### src/rtl/present_pkg.sv
// Shared definitions for the PRESENT-80 round controller.
// Holds the controller state encoding, the default round count and the
// data/key/counter widths used by every file of the block.
package present_pkg;

  localparam int KEY_W          = 80;
  localparam int DATA_W         = 64;
  localparam int CNT_W          = 5;
  localparam int ROUNDS_DEFAULT = 31;

  typedef enum logic [1:0] {
    ST_IDLE  = 2'd0,
    ST_ROUND = 2'd1,
    ST_DONE  = 2'd2
  } ctrl_state_e;

endpackage

### src/rtl/present_key_addition.sv
// PRESENT round-key addition (XOR of state with a 64-bit round key).
// Ports:
//   state_in  - cipher state
//   round_key - 64-bit round key (top bits of the key register)
//   state_out - state XOR round key
module present_key_addition (
  input  logic [63:0] state_in,
  input  logic [63:0] round_key,
  output logic [63:0] state_out
);

  assign state_out = state_in ^ round_key;

endmodule

### src/rtl/present_key_update.sv
// PRESENT-80 key schedule step (combinational).
// Ports:
//   key_in    - current 80-bit key register
//   round_cnt - 5-bit round counter of the round being computed
//   key_out   - key register for the next round
module present_key_update
  import present_pkg::*;
(
  input  logic [KEY_W-1:0] key_in,
  input  logic [CNT_W-1:0] round_cnt,
  output logic [KEY_W-1:0] key_out
);

  logic [KEY_W-1:0] rotated;
  logic [3:0]       top_sub;

  // Rotate left by 61 is the same as rotate right by 19.
  assign rotated = {key_in[18:0], key_in[79:19]};

  present_sbox u_sbox (
    .in_nib  (rotated[79:76]),
    .out_nib (top_sub)
  );

  assign key_out = {top_sub, rotated[75:20], rotated[19:15] ^ round_cnt,
                    rotated[14:0]};

endmodule

### src/rtl/present_perm.sv
// PRESENT bit permutation: bit i moves to position 16*i mod 63,
// with bit 63 staying in place.
// Ports:
//   in_bits  - 64-bit input
//   out_bits - permuted 64-bit output
module present_perm (
  input  logic [63:0] in_bits,
  output logic [63:0] out_bits
);

  genvar g;
  generate
    for (g = 0; g < 63; g++) begin : g_bit
      assign out_bits[(g * 16) % 63] = in_bits[g];
    end
  endgenerate

  assign out_bits[63] = in_bits[63];

endmodule

### src/rtl/present_sbox.sv
// PRESENT 4-bit substitution box.
// Ports:
//   in_nib  - 4-bit input nibble
//   out_nib - substituted nibble
module present_sbox (
  input  logic [3:0] in_nib,
  output logic [3:0] out_nib
);

  always_comb begin
    out_nib = 4'h0;
    case (in_nib)
      4'h0: out_nib = 4'hC;
      4'h1: out_nib = 4'h5;
      4'h2: out_nib = 4'h6;
      4'h3: out_nib = 4'hB;
      4'h4: out_nib = 4'h9;
      4'h5: out_nib = 4'h0;
      4'h6: out_nib = 4'hA;
      4'h7: out_nib = 4'hD;
      4'h8: out_nib = 4'h3;
      4'h9: out_nib = 4'hE;
      4'hA: out_nib = 4'hF;
      4'hB: out_nib = 4'h8;
      4'hC: out_nib = 4'h4;
      4'hD: out_nib = 4'h7;
      4'hE: out_nib = 4'h1;
      default: out_nib = 4'h2;
    endcase
  end

endmodule

### src/rtl/present_round_ctrl.sv
// Iterative PRESENT-80 encryption controller, one round per clock.
// Ports:
//   clk, rst_n          - clock and asynchronous active-low reset
//   in_valid/in_ready   - job handshake, in_data plaintext, in_key user key
//   out_valid/out_ready - result handshake, out_data ciphertext
//   busy                - high while rounds are being computed
module present_round_ctrl
  import present_pkg::*;
#(
  parameter int ROUNDS = ROUNDS_DEFAULT
) (
  input  logic              clk,
  input  logic              rst_n,
  input  logic              in_valid,
  output logic              in_ready,
  input  logic [DATA_W-1:0] in_data,
  input  logic [KEY_W-1:0]  in_key,
  output logic              out_valid,
  input  logic              out_ready,
  output logic [DATA_W-1:0] out_data,
  output logic              busy
);

  localparam logic [CNT_W-1:0] LAST_CNT = CNT_W'(ROUNDS);

  ctrl_state_e       fsm_q, fsm_d;
  logic [DATA_W-1:0] state_q, state_d;
  logic [KEY_W-1:0]  key_q, key_d;
  logic [CNT_W-1:0]  cnt_q, cnt_d;

  logic [DATA_W-1:0] added;
  logic [DATA_W-1:0] subbed;
  logic [DATA_W-1:0] permuted;
  logic [KEY_W-1:0]  key_next;

  // Round-key addition also produces the final whitening in DONE.
  present_key_addition u_add (
    .state_in  (state_q),
    .round_key (key_q[79:16]),
    .state_out (added)
  );

  genvar g;
  generate
    for (g = 0; g < 16; g++) begin : g_sbox
      present_sbox u_sbox (
        .in_nib  (added[4*g +: 4]),
        .out_nib (subbed[4*g +: 4])
      );
    end
  endgenerate

  present_perm u_perm (
    .in_bits  (subbed),
    .out_bits (permuted)
  );

  present_key_update u_key_upd (
    .key_in    (key_q),
    .round_cnt (cnt_q),
    .key_out   (key_next)
  );

  always_ff @(posedge clk or negedge rst_n) begin
    if (!rst_n) begin
      fsm_q   <= ST_IDLE;
      state_q <= '0;
      key_q   <= '0;
      cnt_q   <= '0;
    end else begin
      fsm_q   <= fsm_d;
      state_q <= state_d;
      key_q   <= key_d;
      cnt_q   <= cnt_d;
    end
  end

  always_comb begin
    fsm_d   = fsm_q;
    state_d = state_q;
    key_d   = key_q;
    cnt_d   = cnt_q;
    case (fsm_q)
      ST_IDLE: begin
        if (in_valid) begin
          state_d = in_data;
          key_d   = in_key;
          cnt_d   = CNT_W'(1);
          fsm_d   = ST_ROUND;
        end
      end
      ST_ROUND: begin
        state_d = permuted;
        key_d   = key_next;
        cnt_d   = cnt_q + CNT_W'(1);
        if (cnt_q == LAST_CNT) begin
          fsm_d = ST_DONE;
        end
      end
      ST_DONE: begin
        if (out_ready) begin
          fsm_d = ST_IDLE;
        end
      end
      default: fsm_d = ST_IDLE;
    endcase
  end

  assign in_ready  = (fsm_q == ST_IDLE);
  assign busy      = (fsm_q == ST_ROUND);
  assign out_valid = (fsm_q == ST_DONE);
  assign out_data  = (fsm_q == ST_DONE) ? added : '0;

endmodule
### config.mk
export PLATFORM = asap7
export DESIGN_NAME = present_round_ctrl
export DESIGN_NICKNAME = d
export VERILOG_FILES = /design/src/rtl/present_pkg.sv /design/src/rtl/present_key_addition.sv /design/src/rtl/present_key_update.sv /design/src/rtl/present_perm.sv /design/src/rtl/present_sbox.sv /design/src/rtl/present_round_ctrl.sv
export SDC_FILE = /design/constraint.sdc
export NUM_CORES = 1
export LEC_CHECK = 0
export ABC_CLOCK_PERIOD_IN_PS = 320
export BUFFER_PORTS_ARGS = -buffer_cell BUFx2_ASAP7_75t_R
export CAP_MARGIN = 20
export CORE_UTILIZATION = 45
export CORNER = TC
export CTS_CLUSTER_DIAMETER = 40
export CTS_CLUSTER_SIZE = 24
export DETAILED_ROUTE_END_ITERATION = 8
export PLACE_DENSITY_LB_ADDON = 0.1
export REMOVE_ABC_BUFFERS = 1
export SLEW_MARGIN = 30
export SYNTH_ARGS = -nofsm -noshare
export SYNTH_HDL_FRONTEND = slang
export SYNTH_SLANG_ARGS = --single-unit
### constraint.sdc
# times in ps, capacitances in fF
create_clock -name clk -period 320 [get_ports clk]
set_input_delay 32 -clock clk [delete_from_list [all_inputs] [get_ports clk]]
set_output_delay 32 -clock clk [all_outputs]
set_load 2 [all_outputs]
==> impl_metrics.py, run 1 <==
metrics = {
    "sta": {
        "slew_violations": 0,
        "rsz0062_at_grt": "yes",
        "fin_setup_tns_ps": 0,
        "fin_crit_sh": 0.999,
        "finalCriticalPeriod_ps": 320,
        "timing.slew.headroom": 0.489,
        "tightest_slew_ps": 164,
        "fmax_ghz": 3.13,
        "setup_viol": 0,
        "hold_viol_final": 0,
        "clock_skew_ps": 7.86,
    },
    "finish": {
        "antenna_cells": 0,
        "area_delta_synth_final_pct": 33.6,
        "seq_area_sq_um": 57.2,
        "layout.nets": 1893,
        "post-route-util": 0.615,
        "multi_input_area_sq_um": 94.6,
        "fillers": 1916,
        "drive_above_1_share": 0.485,
    },
    "hold_path": {
        "holdPathEnd": "state_q[3]$_DFFE_PN0P_",
        "hold_depth": 5,
        "hold_path_startpoint": "in_data[3]",
        "hold_path_class": "input pin to flip-flop",
    },
    "critical_path": {
        "startpoint_type": "flip-flop",
        "critPathMaxStageDelay_ps": 67,
        "r2r_setup_slack_ps": 0.3,
        "crit_required_ps": 386,
        "arrival_ps": 386,
        "reg2reg_depth": 6,
        "r2r-end": "key_q[32]$_DFFE_PN0P_",
        "path_max_fanout": 52,
        "end_kind": "flip-flop",
        "r2r_start": "fsm_q[1]$_DFFE_PN0P_",
        "crit_chain": "BUFx6f -> BUFx3 -> OA21x2 -> BUFx6f -> OA211x2 -> AOI21x1",
        "path_class": "flip-flop to flip-flop",
        "crit_path_frequent_cell": "BUFx6f",
        "cp_slowest_cell": "DFFASRHQNx1",
    },
    "synthesis": {
        "synthCells": 1139,
        "ys_ff_latch": 151,
        "synth_area_sq_um": 162,
        "ys_top_cells_by_area": "DFFASRHQNx1, XNOR2x2, AOI21x1",
        "yosysTopAreaCell": "DFFASRHQNx1",
        "yosysSeqAreaShare": 0.353,
        "yosysUniqueCellTypes": 32,
        "yosysWarnings": 1,
        "synth.top_cell.area_share": 0.353,
        "avgSynthCellArea_sq_um": 0.142,
    },
    "routing": {
        "routed_wl_mm": 4.82,
        "drtIter0Drc": 356,
        "first_pass_iters": 4,
        "ant_nets": 0,
        "via_per_inst": 7.49,
        "wire_per_inst_um": 2.54,
        "vias": 14200,
        "drc": 0,
    },
    "grt": {
        "grt_pass1_vias": 12600,
        "grt_overflow": 0,
        "grtUsageTotal": 0.130,
        "grt_pass1_wl_mm": 7.04,
        "grt_max_degree": 150,
    },
    "clock_network": {
        "cts_buffer_depth": 2,
        "htreeDepth": 4,
        "cts.sinks": 151,
        "clk_latency_ps": 88,
        "clkTransAtPathRegs_ps": 18,
        "cts_root_buf": "BUFx4",
        "numCtsBuffers": 17,
        "cts_tree": "built",
    },
    "place": {
        "portBuffers": 214,
        "hpwlAfterDp_mm": 3.25,
        "gp_congestion": 0.591,
    },
    "job": {
        "drv_cap": 0,
    },
    "die": {
        "core_area_sq_um": 352,
        "die_w_um": 21.0,
        "die_y_um": 21.0,
        "ioPinCount": 215,
        "die_area_sq_um": 440,
        "rows": 69,
        "start_util": 0.460,
    },
    "status": {
        "outcome": "completed",
    },
}
## worst max-delay path, delay by kind of cell (launching register included)
kind,cells,cell delay (ps)
buffers and inverters,3,89
flip-flops,1,67
AO/OA/AOI/OAI,3,112
## cell type report
| type | instances | area share |
|---|---|---|
| multi-input cells | 811 | 0.437 |
| flip-flops and latches | 151 | 0.265 |
| repair buffers | 518 | 0.204 |
| tie cells | 151 | 0.0305 |
| inverters | 95 | 0.0200 |
| clock buffers | 21 | 0.0191 |
| well taps | 138 | 0.0186 |
| clock inverters | 11 | 0.00586 |
## Yosys cell counts
cell / count
AND2x2: 21
AND3x1: 72
AND4x1: 20
AND4x2: 2
AO21x1: 32
AO221x1: 53
AO22x1: 1
AO32x1: 40
AOI211x1: 1
AOI21x1: 107
AOI22x1: 4
BUFx2: 66
BUFx3: 6
BUFx4f: 7
BUFx6f: 2
DFFASRHQNx1: 151
INVx1: 92
INVx2: 2
INVx3: 1
NAND2x1: 111
NAND2x2: 1
NOR2x1: 18
OA211x2: 92
OA21x2: 29
OAI21x1: 12
OAI22x1: 3
OR3x1: 27
OR4x1: 14
TIEHIx1: 1
XNOR2x1: 4
XNOR2x2: 94
XOR2x2: 53
## through the flow
step,worst slack [ps],hold WS (ps),instances,cell area (sq um)
final,0.313,3.70,1896,216
after global routing,-7.24,0.174,1896,216
after CTS,-0.720,0.112,1854,211
after detailed placement,29.5,46.2,1605,187
after global placement,31.8,46.6,1605,187
after floorplan,-818,10.8,1208,162
## placed cells by master, fill, tap and decap left out, drive strengths merged
| cell | instances |
|---|---|
| AO221 | 53 |
| AND4 | 22 |
| AO22 | 1 |
| AOI21 | 107 |
| OAI21 | 12 |
| AOI22 | 4 |
| OAI22 | 3 |
| NOR2 | 18 |
| AO21 | 32 |
| AO32 | 40 |
| OR4 | 14 |
| AND3 | 72 |
| CKINVDC | 1 |
| AND2 | 21 |
| XOR2 | 53 |
| XNOR2 | 98 |
| AOI211 | 1 |
| OR3 | 27 |
| NAND2 | 112 |
| BUF | 539 |
| TIEHI | 151 |
| OA211 | 92 |
| INV | 105 |
| OA21 | 29 |
| DFFASRHQN | 151 |
## per-layer routing
metal  vias to the layer above  global-route usage  wire length (um)
M1                        5137                   -                 -
M2                        7845               0.315              1780
M3                        1074               0.260              2360
M4                         151              0.0277               532
M5                           2              0.0310               142
M6                           0                   0                 0
M7                           -                   0                 0
## how the worst max path moves through the flow
stage	from	endpoint	slack, ps
after global placement	fsm_q[0]$_DFFE_PN0P_	out_data[36]	32
after detailed placement	fsm_q[0]$_DFFE_PN0P_	key_q[10]$_DFFE_PN0P_	29
final	fsm_q[1]$_DFFE_PN0P_	key_q[32]$_DFFE_PN0P_	0.3
after global routing	fsm_q[0]$_DFFE_PN0P_	out_data[16]	-7
after CTS	fsm_q[0]$_DFFE_PN0P_	out_data[44]	-0.7
after floorplan	fsm_q[0]$_DFFE_PN0P_	state_q[49]$_DFFE_PN0P_	-818
## cells by family after synthesis
| group | after synthesis | synth area share |
|---|---|---|
| compound gates | 374 | 0.272 |
| xor+xnor | 151 | 0.150 |
| buf+inv | 176 | 0.0658 |
| flops | 151 | 0.353 |
| other cells | 1 | 0.000270 |
| simple gates | 286 | 0.158 |
## sequential cells by signal, summed over array words and instances, names as in the netlist
name and count:
key_q 80, fsm_q 2, state_q 64, cnt_q 5
## timing repair
item                                    CTS  global route
hold endpoints to repair                186            26
setup buffers                            12            13
endpoints found under the setup margin   67            97
hold buffers                            198            26
cloned                                    7             2
pin swaps                                 0             4
resized for setup                        48            47
Power of run 1 is left out: the tool's default activity adds up to more than one toggle a clock period on the data nets, which glitch-free logic cannot reach.
==> inputs of run 2 (changes only) <==
--- a/config.mk
+++ b/config.mk
@@ -8,7 +8,7 @@
 export ABC_CLOCK_PERIOD_IN_PS = 320
 export BUFFER_PORTS_ARGS = -buffer_cell BUFx2_ASAP7_75t_R
 export CAP_MARGIN = 20
-export CORE_UTILIZATION = 45
+export CORE_UTILIZATION = 50
 export CORNER = TC
 export CTS_CLUSTER_DIAMETER = 40
 export CTS_CLUSTER_SIZE = 24
==> run 2 against run 1 <==
Against the previous run: count of clock-buffer cells in the layout increased by 2; sequential share of layout area increased by 0.65 points; hold slack improved by 0.30 ps; register-to-register slack better by 7 ps; global-route usage up 0.60 points; core utilization rose by 4.7 points; cell count is 2.8% lower; clock skew fell by 1.8 ps; routed wire length fell by 3.6%; maximum frequency increased by 1.7%; critical endpoint is now out_data[22].
==> impl_metrics.py, run 2 (same netlist as run 1, synthesis figures left out) <==
metrics = {
    "grt": {
        "grt_pass1_vias": 12500,
        "grt_max_degree": 66,
        "grt_pass1_wl_mm": 6.84,
        "grt_overflow": 0,
        "grtUsageTotal": 0.136,
    },
    "die": {
        "die_y_um": 20.0,
        "rows": 66,
        "core_area_sq_um": 319,
        "start_util": 0.507,
        "die_area_sq_um": 400,
        "die_w_um": 20.0,
        "ioPinCount": 215,
    },
    "critical_path": {
        "end_kind": "output pin",
        "crit_required_ps": 288,
        "arrival_ps": 282,
        "path_max_fanout": 8,
        "startpoint_type": "flip-flop",
        "path_class": "flip-flop to output pin",
        "r2r_setup_slack_ps": 7,
    },
    "finish": {
        "final_cells": 1843,
        "layout_common_cells": "BUFx2, DFFASRHQNx1, TIEHIx1, NAND2x1, AOI21x1",
        "area_delta_synth_final_pct": 30.4,
        "antenna_cells": 0,
        "regMostFlops": "key_q",
        "layout.nets": 1849,
        "largest_register_ffs": 80,
        "final_common_cell": "BUFx2",
        "drive_above_1_share": 0.469,
        "top_regs": "key_q: 80 flops, state_q: 64 flops, cnt_q: 5 flops",
    },
    "sta": {
        "clock_skew_ps": 6.09,
        "fin_crit_sh": 0.982,
        "rsz0062_at_grt": "yes",
        "finalCriticalPeriod_ps": 314,
        "tightest_slew_ps": 192,
        "timing.slew.headroom": 0.400,
        "final.setup.worst_slack_ps": 5.77,
        "fmax_ghz": 3.18,
        "slew_violations": 0,
        "hold_viol_final": 0,
        "setup_viol": 0,
        "fin_setup_tns_ps": 0,
    },
    "job": {
        "drv_cap": 0,
    },
    "clock_network": {
        "numCtsBuffers": 17,
        "cts.sinks": 151,
        "clk_latency_ps": 87,
        "htreeDepth": 4,
        "clkTransAtPathRegs_ps": 18,
        "cts_buffer_depth": 2,
        "cts_root_buf": "BUFx4",
        "cts_tree": "built",
    },
    "routing": {
        "drtIter0Drc": 488,
        "ant_nets": 0,
        "vias": 14200,
        "via_per_inst": 7.68,
        "wire_per_inst_um": 2.52,
        "routed_wl_mm": 4.65,
        "drc": 0,
        "first_pass_iters": 4,
    },
    "place": {
        "hpwlAfterDp_mm": 3.18,
        "gp_congestion": 0.571,
        "place_inst": 1601,
        "portBuffers": 214,
        "place_ws_ps": 29.5,
    },
    "status": {
        "outcome": "completed",
    },
    "hold_path": {
        "hold_path_class": "input pin to flip-flop",
    },
}
-- run 2: cell types whose count changed in the layout (fill, tap and decap cells not counted), moves of 2 or more --
| cell | delta |
|---|---|
| BUFx2 | -23 |
| INVx3 | +2 |
| AND3x4 | -3 |
| BUFx10 | +4 |
| BUFx3 | -17 |
| AND3x1 | +3 |
| INVx5 | -6 |
| BUFx12f | -2 |
-- run 2: layer usage --
metal | vias to the layer above | global-route usage | part of all wire | routed length, um
M3 | 1120 | 0.275 | 0.50 | 2320
M5 | 0 | 0.0308 | 0.030 | 138
M2 | 7850 | 0.322 | 0.36 | 1660
M7 | - | 0 | 0 | 0
M1 | 5046 | - | - | -
M4 | 146 | 0.0342 | 0.11 | 530
M6 | 0 | 0 | 0 | 0
-- run 2: stage by stage --
stage	instance area [sq um]	hold slack (ps)	utilization
CTS	208	0.146	0.650
finish	211	4.00	0.661
global placement	187	49.8	0.585
global route	211	0.0279	0.661
detailed placement	187	49.7	0.585
floorplan	162	10.8	-
-- run 2: layout make-up --
type / count / area (sq um)
fill: 1685 / 108
multi-input combinational: 811 / 94.3
sequential: 151 / 57.2
timing repair buffer: 474 / 39.9
tie: 151 / 6.60
clock buffer: 23 / 4.53
inverter: 95 / 4.30
tap: 132 / 3.85
clock inverter: 6 / 0.452
-- run 2: timing repair --
action	in CTS	in global routing
cloned	3	2
resized for setup	22	57
setup buffers	8	4
setup endpoints to repair	66	93
hold buffers	178	18
endpoints found under the hold margin	197	18
pin swaps	0	7
-- run 2: worst max-delay path, stage by stage (launching register included) --
cell and delay, ps:
DFFASRHQNx1 72, BUFx3 29, BUFx6f 20, BUFx16f 22, AND3x1 28, BUFx3 21
-- run 2: final timing paths --
| check | end | cells past startpoint | startpoint |
|---|---|---|---|
| hold reg to reg | key_q[10]$_DFFE_PN0P_ | 1 | key_q[10]$_DFFE_PN0P_ |
| setup reg to reg | state_q[29]$_DFFE_PN0P_ | 8 | fsm_q[0]$_DFFE_PN0P_ |
| hold / removal | state_q[57]$_DFFE_PN0P_ | 5 | in_data[57] |
| min in group asynchronous | state_q[3]$_DFFE_PN0P_ | 4 | rst_n |
| setup / recovery | out_data[22] | 5 | fsm_q[0]$_DFFE_PN0P_ |
| max in group asynchronous | state_q[60]$_DFFE_PN0P_ | 5 | rst_n |
Power of run 2 is left out for the same reason.
